$ cat config.mk
export PLATFORM = ihp-sg13g2
export DESIGN_NAME = mips_multicycle_control
export DESIGN_NICKNAME = d
export VERILOG_FILES = /design/src/rtl/mips_multicycle_control.sv
export SDC_FILE = /design/constraint.sdc
export NUM_CORES = 1
export LEC_CHECK = 0
export BUFFER_PORTS_ARGS = -buffer_cell sg13g2_buf_2
export CAP_MARGIN = 20
export CORE_MARGIN = 22
export CORE_UTILIZATION = 55
export DETAILED_ROUTE_END_ITERATION = 8
export GPL_TIMING_DRIVEN = 0
export PLACE_DENSITY_LB_ADDON = 0.1
export SYNTH_ARGS = -nofsm -noshare
export SYNTH_HDL_FRONTEND = slang
export SYNTH_SLANG_ARGS = --single-unit
$ cat constraint.sdc
create_clock -name clk -period 1.95 [get_ports clk]
set_input_delay 0.39 -clock clk [delete_from_list [all_inputs] [get_ports clk]]
set_output_delay 0.39 -clock clk [all_outputs]
set_load 0.02 [all_outputs]
$ cat src/rtl/mips_multicycle_control.sv
// Multicycle MIPS control sequencer: steps fetch/decode/execute/mem/writeback,
// decodes opcode/funct, resolves BEQ on zero and traps on illegal ops or overflow.
module mips_multicycle_control (
   input  logic        clk,
   input  logic        rst_n,
   input  logic [5:0]  opcode,
   input  logic [5:0]  funct,
   input  logic        zero,
   input  logic        ovf,
   input  logic        mem_ready,
   output logic        mem_req,
   output logic        mem_we,
   output logic        iord,
   output logic        ir_we,
   output logic        pc_we,
   output logic [1:0]  pc_src,
   output logic        reg_we,
   output logic        reg_dst,
   output logic        mem_to_reg,
   output logic        alu_src_a,
   output logic [1:0]  alu_src_b,
   output logic [2:0]  alu_ctl,
   output logic        trap,
   output logic [3:0]  state,
   output logic [31:0] retired
);

   typedef enum logic [3:0] {
      S_FETCH  = 4'd0,  S_DECODE = 4'd1,  S_MEMADR = 4'd2,  S_MEMRD  = 4'd3,
      S_MEMWB  = 4'd4,  S_MEMWR  = 4'd5,  S_RTEXEC = 4'd6,  S_RTWB   = 4'd7,
      S_BEQEX  = 4'd8,  S_JEX    = 4'd9,  S_ADDIEX = 4'd10, S_ADDIWB = 4'd11,
      S_TRAP   = 4'd12
   } state_e;

   localparam logic [2:0] ALU_ADD = 3'd0, ALU_SUB = 3'd1, ALU_XOR = 3'd2,
                          ALU_SLT = 3'd3, ALU_AND = 3'd4, ALU_NOR = 3'd6,
                          ALU_OR  = 3'd7;

   state_e      state_q, state_d;
   logic        trap_q, trap_d;
   logic [31:0] retired_q, retired_d;

   logic [2:0]  rt_alu;
   logic        funct_ok;
   logic        funct_arith;

   always_comb begin
      rt_alu   = ALU_ADD;
      funct_ok = 1'b1;
      case (funct)
         6'h20:   rt_alu = ALU_ADD;
         6'h22:   rt_alu = ALU_SUB;
         6'h24:   rt_alu = ALU_AND;
         6'h25:   rt_alu = ALU_OR;
         6'h26:   rt_alu = ALU_XOR;
         6'h27:   rt_alu = ALU_NOR;
         6'h2A:   rt_alu = ALU_SLT;
         default: funct_ok = 1'b0;
      endcase
   end

   // Only signed add/sub can trap; logic ops and SLT ignore the ALU ovf flag.
   assign funct_arith = (funct == 6'h20) || (funct == 6'h22);

   always_comb begin
      state_d = state_q;
      case (state_q)
         S_FETCH:  if (mem_ready) state_d = S_DECODE;
         S_DECODE: begin
            case (opcode)
               6'h00:         state_d = funct_ok ? S_RTEXEC : S_TRAP;
               6'h23, 6'h2B:  state_d = S_MEMADR;
               6'h04:         state_d = S_BEQEX;
               6'h02:         state_d = S_JEX;
               6'h08:         state_d = S_ADDIEX;
               default:       state_d = S_TRAP;
            endcase
         end
         S_MEMADR: state_d = (opcode == 6'h23) ? S_MEMRD :
                             (opcode == 6'h2B) ? S_MEMWR : S_TRAP;
         S_MEMRD:  if (mem_ready) state_d = S_MEMWB;
         S_MEMWB:  state_d = S_FETCH;
         S_MEMWR:  if (mem_ready) state_d = S_FETCH;
         S_RTEXEC: state_d = (ovf && funct_arith) ? S_TRAP : S_RTWB;
         S_RTWB:   state_d = S_FETCH;
         S_BEQEX:  state_d = S_FETCH;
         S_JEX:    state_d = S_FETCH;
         S_ADDIEX: state_d = ovf ? S_TRAP : S_ADDIWB;
         S_ADDIWB: state_d = S_FETCH;
         S_TRAP:   state_d = S_TRAP;
         default:  state_d = S_TRAP;
      endcase
   end

   // Any entry into FETCH from another state is an instruction completing.
   assign trap_d    = trap_q | (state_d == S_TRAP);
   assign retired_d = ((state_d == S_FETCH) && (state_q != S_FETCH)) ?
                      retired_q + 32'd1 : retired_q;

   always_ff @(posedge clk) begin
      if (!rst_n) begin
         state_q   <= S_FETCH;
         trap_q    <= 1'b0;
         retired_q <= '0;
      end else begin
         state_q   <= state_d;
         trap_q    <= trap_d;
         retired_q <= retired_d;
      end
   end

   logic mem_req_s, mem_we_s, ir_we_s, pc_we_s, reg_we_s;

   always_comb begin
      mem_req_s  = 1'b0;
      mem_we_s   = 1'b0;
      iord       = 1'b0;
      ir_we_s    = 1'b0;
      pc_we_s    = 1'b0;
      pc_src     = 2'b00;
      reg_we_s   = 1'b0;
      reg_dst    = 1'b0;
      mem_to_reg = 1'b0;
      alu_src_a  = 1'b0;
      alu_src_b  = 2'b00;
      alu_ctl    = ALU_ADD;
      case (state_q)
         S_FETCH: begin
            mem_req_s = 1'b1;
            alu_src_b = 2'b01;
            ir_we_s   = mem_ready;
            pc_we_s   = mem_ready;
         end
         S_DECODE: alu_src_b = 2'b11;
         S_MEMADR: begin
            alu_src_a = 1'b1;
            alu_src_b = 2'b10;
         end
         S_MEMRD: begin
            mem_req_s = 1'b1;
            iord      = 1'b1;
         end
         S_MEMWB: begin
            reg_we_s   = 1'b1;
            mem_to_reg = 1'b1;
         end
         S_MEMWR: begin
            mem_req_s = 1'b1;
            mem_we_s  = 1'b1;
            iord      = 1'b1;
         end
         S_RTEXEC: begin
            alu_src_a = 1'b1;
            alu_ctl   = rt_alu;
         end
         S_RTWB: begin
            reg_we_s = 1'b1;
            reg_dst  = 1'b1;
            alu_ctl  = rt_alu;
         end
         S_BEQEX: begin
            alu_src_a = 1'b1;
            alu_ctl   = ALU_SUB;
            pc_src    = 2'b01;
            pc_we_s   = zero;
         end
         S_JEX: begin
            pc_src  = 2'b10;
            pc_we_s = 1'b1;
         end
         S_ADDIEX: begin
            alu_src_a = 1'b1;
            alu_src_b = 2'b10;
         end
         S_ADDIWB: reg_we_s = 1'b1;
         default: ;
      endcase
   end

   // Reset gates strobes combinationally so an in-flight access dies immediately.
   assign mem_req = mem_req_s & rst_n;
   assign mem_we  = mem_we_s  & rst_n;
   assign ir_we   = ir_we_s   & rst_n;
   assign pc_we   = pc_we_s   & rst_n;
   assign reg_we  = reg_we_s  & rst_n;
   assign trap    = trap_q;
   assign state   = state_q;
   assign retired = retired_q;

endmodule
==> out/metrics.csv, run 1 <==
metric,value,unit
uppermost layer routed,Metal5,
Die W,134,microns
R2R Path End,retired[31]$_SDFFE_PN0P_,
# clock sinks,37,
drt drc,0,
Taps Inserted,0,
Metal3 wire len,4.33,mm
DP Area,5430,sq um
Fill cells,385,
R2R depth,11,
routed wl Metal4,211,microns
share of cells above drive strength 1,0.230,
Register Area,1810,sq um
post-layout util,0.728,
final setup fails,0,
initial antenna violation count,0,
clock-pin slew on the worst setup and hold paths,0.04,ns
via count,2508,
setup TNS,0,ns
Iter 0 DRT Violations,144,
Layout Skew,0.00570,ns
clk root buf,buf_4,
worst slack at placement,-0.140,ns
power share of the sequential group,0.651,
Critical Path RT,2.06,ns
logic gate share of total power,0.131,
Final Worst Setup Slack,0.135,ns
P_int,0.00129,W
VDD IR max,5.09,mV
post-route worst hold slack,0.292,ns
max cap viols,0,
multi-input gate area in the final layout,2470,sq um
most frequent cells in the layout,"buf_2 (81), nor2_1 (43), dfrbpq_1 (37), tiehi (37)",
I/O pins,70,
hold path startpoint,trap$_SDFF_PN0_,
power density cells,282,nW/um^2
synthesized flop and latch total,37,
synthesized area,4450,sq um
Final min period,1.82,ns
H-Tree Depth,3,
Worst Tran Pin Value,0.246,ns
Antenna Nets Post-Route,0,
Switching Share,0.194,
"commonest non-fill, non-tap cell in the layout",buf_2,
"Slew Viols, Final",0,
synthesized area per cell,14.7,sq um
total global routing overflow,0,
f_max,0.551,GHz
wl on Metal2,5.26,mm
slew margin rel.,0.902,
Mapped Cells,303,
sw power,0.000310,W
R2R Path Start,state[2]$_SDFF_PN0_,
post-route design area,5680,sq um
crit path capture type,register,
final period utilization,0.931,
vias in the first global route,2472,
WL/cell,22.3,microns
DP Wirelength,7.82,mm
Final Hold Fails,0,
prevailing post-synth register cell,dfrbpq_1,
Clk pwr share,0.218,
max-fanout violation count,0,
vias per inst,5.70,
CTS tree,built,
min-delay worst type,register to register,
total routed wirelength,9.81,mm
"Clk Latency, worst-skew pair",0.22,ns
"reg-to-reg slack, setup",0.13,ns
CP Launch Type,register,
Synthesis Warnings,1,
status,completed,
hold depth,2,
Critical Path AT,1.92,ns
FP Rows,23,
sequential share of the synthesized area,0.407,
drt pass-1 iters,4,
Layout Area Growth over Synthesis,27.5,%
All-Layer GR Usage,0.0764,
leakage power,160,nW
DIE AREA,18000,sq um
Max Buffers Root-to-Sink,2,
Die H,134,microns
Core ar.,7800,sq um
Initial Util,0.571,
worst hold path endpoint,trap$_SDFF_PN0_,
net count reported at finish,456,
Antenna Diode Count,0,
crit path kind,register to register,
placer congestion estimate,0.513,
library cells used by synthesis,31,
largest net degree at the start of global routing,9,
worst-path fanout max,8,
port buffer count,68,
first-pass GRT wire length,15.3,mm
Inserted Clock Buffers,9,
[worst max-delay path, stage by stage, from the launching register on]
cell and delay (ns):
dfrbpq_1 0.19, buf_2 0.09, buf_2 0.11, buf_2 0.10, buf_4 0.10, a221oi_1 0.17, nand3b_1 0.17, nor3_2 0.17
nand4_1 0.12, buf_2 0.14, nor4_2 0.16, mux2_1 0.18
[worst max-delay path by stage]
stage | from | end | slack [ns] | depth (start not counted)
3_3_place_gp | opcode[1] | retired[31]$_SDFFE_PN0P_ | -0.003 | 10
3_5_place_dp | opcode[1] | retired[21]$_SDFFE_PN0P_ | -0.14 | 11
5_1_grt | state[2]$_SDFF_PN0_ | retired[31]$_SDFFE_PN0P_ | -0.006 | 11
2_1_floorplan | opcode[3] | retired[31]$_SDFFE_PN0P_ | 0.22 | 10
6_report | state[2]$_SDFF_PN0_ | retired[31]$_SDFFE_PN0P_ | 0.13 | 11
4_1_cts | state[2]$_SDFF_PN0_ | retired[20]$_SDFFE_PN0P_ | 0.0005 | 12
[per-layer routing]
metal,global-route usage,vias up
Metal2,0.191,1127
Metal3,0.123,58
Metal1,-,1319
Metal4,0,4
Metal5,0,-
[cells in the mapped netlist, types with 4 or more instances]
master,number,area share
xnor2_1,5,0.016
buf_1,10,0.016
nand4_1,15,0.037
and2_1,18,0.037
a221oi_1,5,0.016
nor2b_1,9,0.018
nand2b_1,12,0.024
nor3_1,9,0.018
nand2_1,11,0.018
and3_1,5,0.014
xor2_1,22,0.072
o21ai_1,16,0.033
and4_1,4,0.013
nand3_1,18,0.037
inv_1,8,0.0098
nor4_1,6,0.015
a21oi_1,14,0.029
nor2_1,44,0.072
buf_2,7,0.014
or3_1,7,0.020
dfrbpq_1,37,0.41
[metrics by stage]
stage               cells  power, W
detailed placement    420   0.00125
global route          440   0.00166
CTS                   433   0.00159
finish                440   0.00160
global placement      407   0.00123
floorplan             339   0.00117
[area by class of cell]
type | count | share of cell area
clock buffers | 9 | 0.0230
plain buffers | 17 | 0.0249
flip-flops and latches | 37 | 0.319
repair buffers | 89 | 0.140
tie cells | 37 | 0.0473
clock inverters | 3 | 0.00287
inverters | 8 | 0.00767
multi-input cells | 240 | 0.435
[flip-flops by register name (all words and copies together) (netlist names)]
register and cells:
retired 32, trap 1, state 4
[power groups by stage]
stage                     clock network [W]  logic (W)  registers [W]
after floorplan                           0   0.000114        0.00106
after global placement                    0   0.000178        0.00105
after detailed placement                  0   0.000192        0.00105
after CTS                          0.000356   0.000194        0.00104
after global routing               0.000385   0.000229        0.00104
final                              0.000348   0.000210        0.00104
[cells by family (layout without fill, tap and decap cells)]
kind of cell,count (synthesis),in the layout,synth area share
and+or+nand+nor,172,172,0.366
AOI/OAI and AO/OA,38,38,0.0851
DFF,37,37,0.407
xor gates and xnor gates,27,27,0.0880
buffers and inverters,25,126,0.0403
muxes,3,3,0.0122
other,1,37,0.00163
[timing repair]
action                                  in CTS  in global routing
endpoints found under the setup margin      18                 31
gates resized for setup                      1                 14
pin swaps                                    1                  7
setup buffers                                1                  7
hold endpoints to repair                     0                  0
hold buffers                                 0                  0
(Power assumes the default switching activity.)
==> run 2, diff against run 1 <==
--- a/config.mk
+++ b/config.mk
@@ -12,6 +12,7 @@
 export DETAILED_ROUTE_END_ITERATION = 8
 export GPL_TIMING_DRIVEN = 0
 export PLACE_DENSITY_LB_ADDON = 0.1
+export REMOVE_ABC_BUFFERS = 1
 export SYNTH_ARGS = -nofsm -noshare
 export SYNTH_HDL_FRONTEND = slang
 export SYNTH_SLANG_ARGS = --single-unit
==> run 2 against run 1 <==
Die area unchanged. Power up 0.77%. Critical path depth up 3. Sequential power about the same. Register-to-register slack worse by 0.03 ns. Largest power group unchanged.
==> out/metrics.csv, run 2 (synthesis results as in run 1) <==
metric,value,unit
logic gate share of total power,0.138,
clk root buf,buf_4,
Switching Share,0.191,
All-Layer GR Usage,0.0751,
drt drc,0,
CP Launch Type,register,
Crit-path slowest cell,dfrbpq_2,
Layout Area Growth over Synthesis,30.0,%
FP Rows,23,
crit-path max cell delay,0.20,ns
Die H,134,microns
Antenna Nets Post-Route,0,
final period utilization,0.947,
crit path capture type,register,
"Slew Viols, Final",0,
final setup fails,0,
Iter 0 DRT Violations,127,
max reg flops,32,
Final Hold Fails,0,
f_max,0.541,GHz
crit path kind,register to register,
P_int,0.00130,W
Critical Path AT,1.94,ns
total global routing overflow,0,
largest net degree at the start of global routing,9,
post-route worst hold slack,0.284,ns
min-delay worst type,register to register,
Final Worst Setup Slack,0.103,ns
total routed wirelength,9.66,mm
Die W,134,microns
H-Tree Depth,3,
Max Buffers Root-to-Sink,2,
Layout Skew,0.00487,ns
"commonest non-fill, non-tap cell in the layout",buf_2,
VDD IR max,6.82,mV
max-fanout violation count,0,
status,completed,
vias in the first global route,2430,
I/O pins,70,
slew margin rel.,0.882,
DIE AREA,18000,sq um
Final min period,1.85,ns
unrepaired setup endpoints after global routing,no,
"critical path, cell by cell",buf_8 > buf_8 > nor2b_2 > a21o_1 > a221oi_1 > nand3b_1 > nor3_2 > buf_8 > buf_4 > nand4_1 > buf_4 > buf_4 > or3_1 > a21oi_1,
DP Wirelength,7.58,mm
port buffer count,69,
power density cells,278,nW/um^2
Inserted Clock Buffers,9,
power share of the sequential group,0.647,
max cap viols,0,
drt pass-1 iters,4,
worst-path fanout max,8,
CTS tree,built,
Worst Tran Pin Value,0.296,ns
Core ar.,7800,sq um
Critical Path RT,2.04,ns
initial antenna violation count,0,
clock-pin slew on the worst setup and hold paths,0.04,ns
most frequent cells in the layout,"buf_2 (73), nor2_1 (43), tiehi (37)",
WL/cell,22.1,microns
vias per inst,5.56,
leakage power,155,nW
Initial Util,0.571,
worst slack at placement,-0.600,ns
net count reported at finish,452,
Clk pwr share,0.215,
"Clk Latency, worst-skew pair",0.22,ns
post-layout util,0.742,
Taps Inserted,0,
placer congestion estimate,0.542,
Antenna Diode Count,0,
sw power,0.000307,W
first-pass GRT wire length,15.3,mm
# clock sinks,37,
share of cells above drive strength 1,0.255,
via count,2426,
==> run 2: power groups by stage <==
| stage | Combinational (W) | Clock, W | Sequential, W |
|---|---|---|---|
| after CTS | 0.000200 | 0.000356 | 0.00104 |
| after detailed placement | 0.000185 | 0 | 0.00105 |
| after floorplan | 0.0000958 | 0 | 0.00106 |
| final | 0.000223 | 0.000346 | 0.00104 |
| after global routing | 0.000243 | 0.000383 | 0.00104 |
| after global placement | 0.000156 | 0 | 0.00106 |
==> run 2: through the flow <==
step	std cells	setup TNS (ns)	cell area (sq um)	power, W
6_report	436	0	5790	0.00161
5_1_grt	436	0	5790	0.00167
4_1_cts	430	-0.00428	5620	0.00160
3_5_place_dp	413	-6.13	5370	0.00124
3_3_place_gp	391	-12.12	5210	0.00122
2_1_floorplan	322	-2.12	4580	0.00116
==> run 2: area by class of cell <==
cell class / count / area, sq um
Clock buffer: 9 / 131
Inverter: 8 / 43.5
Tie cell: 37 / 269
Clock inverter: 3 / 16.3
Sequential cell: 37 / 1820
Multi-Input combinational cell: 240 / 2490
Fill cell: 383 / 2010
Timing Repair Buffer: 102 / 1020
==> run 2: routing by layer <==
metal	vias up	GRT usage	routed length (microns)
Metal1	1319	-	-
Metal2	1067	0.202	5490
Metal3	40	0.110	4000
Metal4	0	0	163
Metal5	-	0	0
==> run 2: repair_timing <==
item	in CTS	in global routing
setup buffers	5	6
hold buffers	0	0
pin swaps	3	6
resized for setup	16	25
endpoints found under the setup margin	25	13
==> run 2: critical path, delay by kind of cell, from the launching register on <==
kind,cells,cell delay (ns)
AND/OR/NAND/NOR,5,0.59
buffers and inverters,6,0.57
AO/OA/AOI/OAI,3,0.34
flip-flops,1,0.20
==> run 2: worst paths after layout <==
check / slack [ns] / from / to / cells after the start
hold / removal: 0.28 / trap$_SDFF_PN0_ / trap$_SDFF_PN0_ / 2
setup / recovery: 0.10 / state[0]$_SDFF_PN0_ / retired[28]$_SDFFE_PN0P_ / 14
setup reg to reg: 0.10 / state[0]$_SDFF_PN0_ / retired[28]$_SDFFE_PN0P_ / 14
hold reg to reg: 0.28 / trap$_SDFF_PN0_ / trap$_SDFF_PN0_ / 2
==> run 3, diff against run 2 <==
--- a/config.mk
+++ b/config.mk
@@ -11,6 +11,7 @@
 export CORE_UTILIZATION = 55
 export DETAILED_ROUTE_END_ITERATION = 8
 export GPL_TIMING_DRIVEN = 0
+export HOLD_SLACK_MARGIN = 0.03
 export PLACE_DENSITY_LB_ADDON = 0.1
 export REMOVE_ABC_BUFFERS = 1
 export SYNTH_ARGS = -nofsm -noshare
==> constraint.sdc (replaced) <==
create_clock -name clk -period 2.03 [get_ports clk]
set_input_delay 0.406 -clock clk [delete_from_list [all_inputs] [get_ports clk]]
set_output_delay 0.406 -clock clk [all_outputs]
set_load 0.02 [all_outputs]
==> run 3 against run 2 <==
Hold slack hardly changed. Utilization is 1.2 points lower. Sequential power is 4% lower. Clock skew is 0.00051 ns higher. Cell count is 0.92% lower. Combinational power is 9.9% lower. Power is 4.8% lower. Clock-buffer cell count stayed put. Non-clock buffer count is 4 lower. Flip-flop and latch count stayed put. Critical path type unchanged. Largest power group unchanged. Highest routed layer unchanged.
==> out/metrics.csv, run 3 (synthesis results as in run 1) <==
metric,value,unit
clock-pin slew on the worst setup and hold paths,0.04,ns
drt drc,0,
Critical Path RT,2.13,ns
CP Launch Point,state[1]$_SDFF_PN0_,
"Slew Viols, Final",0,
Worst Tran Pin Value,0.295,ns
Final Worst Setup Slack,0.126,ns
Inserted Clock Buffers,9,
max cap viols,0,
Metal3 wire len,3.94,mm
Layout Area Growth over Synthesis,27.9,%
power share of the sequential group,0.652,
H-Tree Depth,3,
FP Rows,23,
status,completed,
"Clk Latency, worst-skew pair",0.22,ns
total global routing overflow,0,
"non-filler cells, final",432,
drt pass-1 iters,4,
Taps Inserted,0,
final period utilization,0.938,
setup TNS,0,ns
DP Area,5370,sq um
clk root buf,buf_4,
VDD IR max,2.68,mV
sw power,0.000292,W
via count,2399,
Antenna Diode Count,0,
post-route design area,5700,sq um
crit path capture type,register,
Register Area,1820,sq um
WL/cell,22.0,microns
hold path startpoint,trap$_SDFF_PN0_,
Final Hold Fails,0,
max-fanout violation count,0,
placer congestion estimate,0.542,
f_max,0.525,GHz
worst-path fanout max,8,
total routed wirelength,9.51,mm
# clock sinks,37,
Switching Share,0.190,
routed wl Metal4,251,microns
crit path kind,register to register,
max reg flops,32,
P_int,0.00124,W
unrepaired setup endpoints after global routing,no,
worst slack at placement,-0.520,ns
net count reported at finish,448,
DP Wirelength,7.58,mm
min-delay worst type,register to register,
Critical Path AT,2.00,ns
"commonest non-fill, non-tap cell in the layout",buf_2,
Final min period,1.90,ns
Clk pwr share,0.217,
first-pass GRT wire length,15.3,mm
Initial Util,0.571,
Max Buffers Root-to-Sink,2,
Antenna Nets Post-Route,0,
power density cells,270,nW/um^2
Iter 0 DRT Violations,133,
CP Launch Type,register,
placed cells,413,
Die W,134,microns
post-layout util,0.730,
Die H,134,microns
R2R Path Start,state[1]$_SDFF_PN0_,
share of cells above drive strength 1,0.245,
vias per inst,5.55,
logic gate share of total power,0.131,
leakage power,158,nW
slew margin rel.,0.882,
CTS tree,built,
wl on Metal2,5.32,mm
DIE AREA,18000,sq um
Fill cells,391,
final setup fails,0,
initial antenna violation count,0,
Core ar.,7800,sq um
vias in the first global route,2437,
I/O pins,70,
All-Layer GR Usage,0.0752,
multi-input gate area in the final layout,2490,sq um
Layout Skew,0.00538,ns
"reg-to-reg slack, setup",0.13,ns
largest net degree at the start of global routing,9,
most frequent cells in the layout,"buf_2 (75), nor2_1 (43), tiehi (37)",
port buffer count,69,
[run 3: per-stage QoR]
step                total power (W)  hold WS, ns
global placement            0.00117        0.278
global route                0.00159        0.302
detailed placement          0.00119        0.280
CTS                         0.00153        0.291
finish                      0.00154        0.284
floorplan                   0.00111        0.322
[run 3: area by class of cell]
class	count	area share
multi-input combinational	240	0.437
sequential	37	0.319
timing repair buffer	98	0.163
tie	37	0.0471
clock buffer	9	0.0229
inverter	8	0.00765
clock inverter	3	0.00287
[run 3: path summary, 6_finish.rpt]
kind	to	depth (start not counted)
max	retired[28]$_SDFFE_PN0P_	13
min	trap$_SDFF_PN0_	2
max reg2reg	retired[28]$_SDFFE_PN0P_	13
min reg2reg	trap$_SDFF_PN0_	2
[run 3: layer usage]
metal | GRT usage | share of wire | vias up
Metal4 | 0 | 0.026 | 0
Metal1 | - | - | 1303
Metal2 | 0.203 | 0.56 | 1050
Metal3 | 0.110 | 0.41 | 46
Metal5 | 0 | 0 | -
[run 3: timing repair]
action | CTS | global route
resized for setup | 10 | 18
pin swaps | 3 | 5
endpoints found under the setup margin | 23 | 10
hold buffers | 0 | 0
setup buffers | 5 | 2
[run 3: critical path: stages, from the launching register on]
cell and delay [ns]:
dfrbpq_1 0.19, buf_1 0.14, nor2b_1 0.13, a21o_1 0.13, a221oi_1 0.15, nand3b_1 0.15
nor3_2 0.13, buf_8 0.11, buf_4 0.11, nand4_1 0.11, buf_4 0.12, buf_4 0.08
or3_1 0.14, a21oi_1 0.07
[run 3: power groups by stage]
stage                     sequential, W  combinational, W  clock (W)
after floorplan                 0.00102         0.0000920          0
after global placement          0.00102          0.000150          0
after detailed placement        0.00101          0.000178          0
after CTS                       0.00100          0.000184   0.000342
after global routing            0.00100          0.000221   0.000368
final                           0.00100          0.000201   0.000333
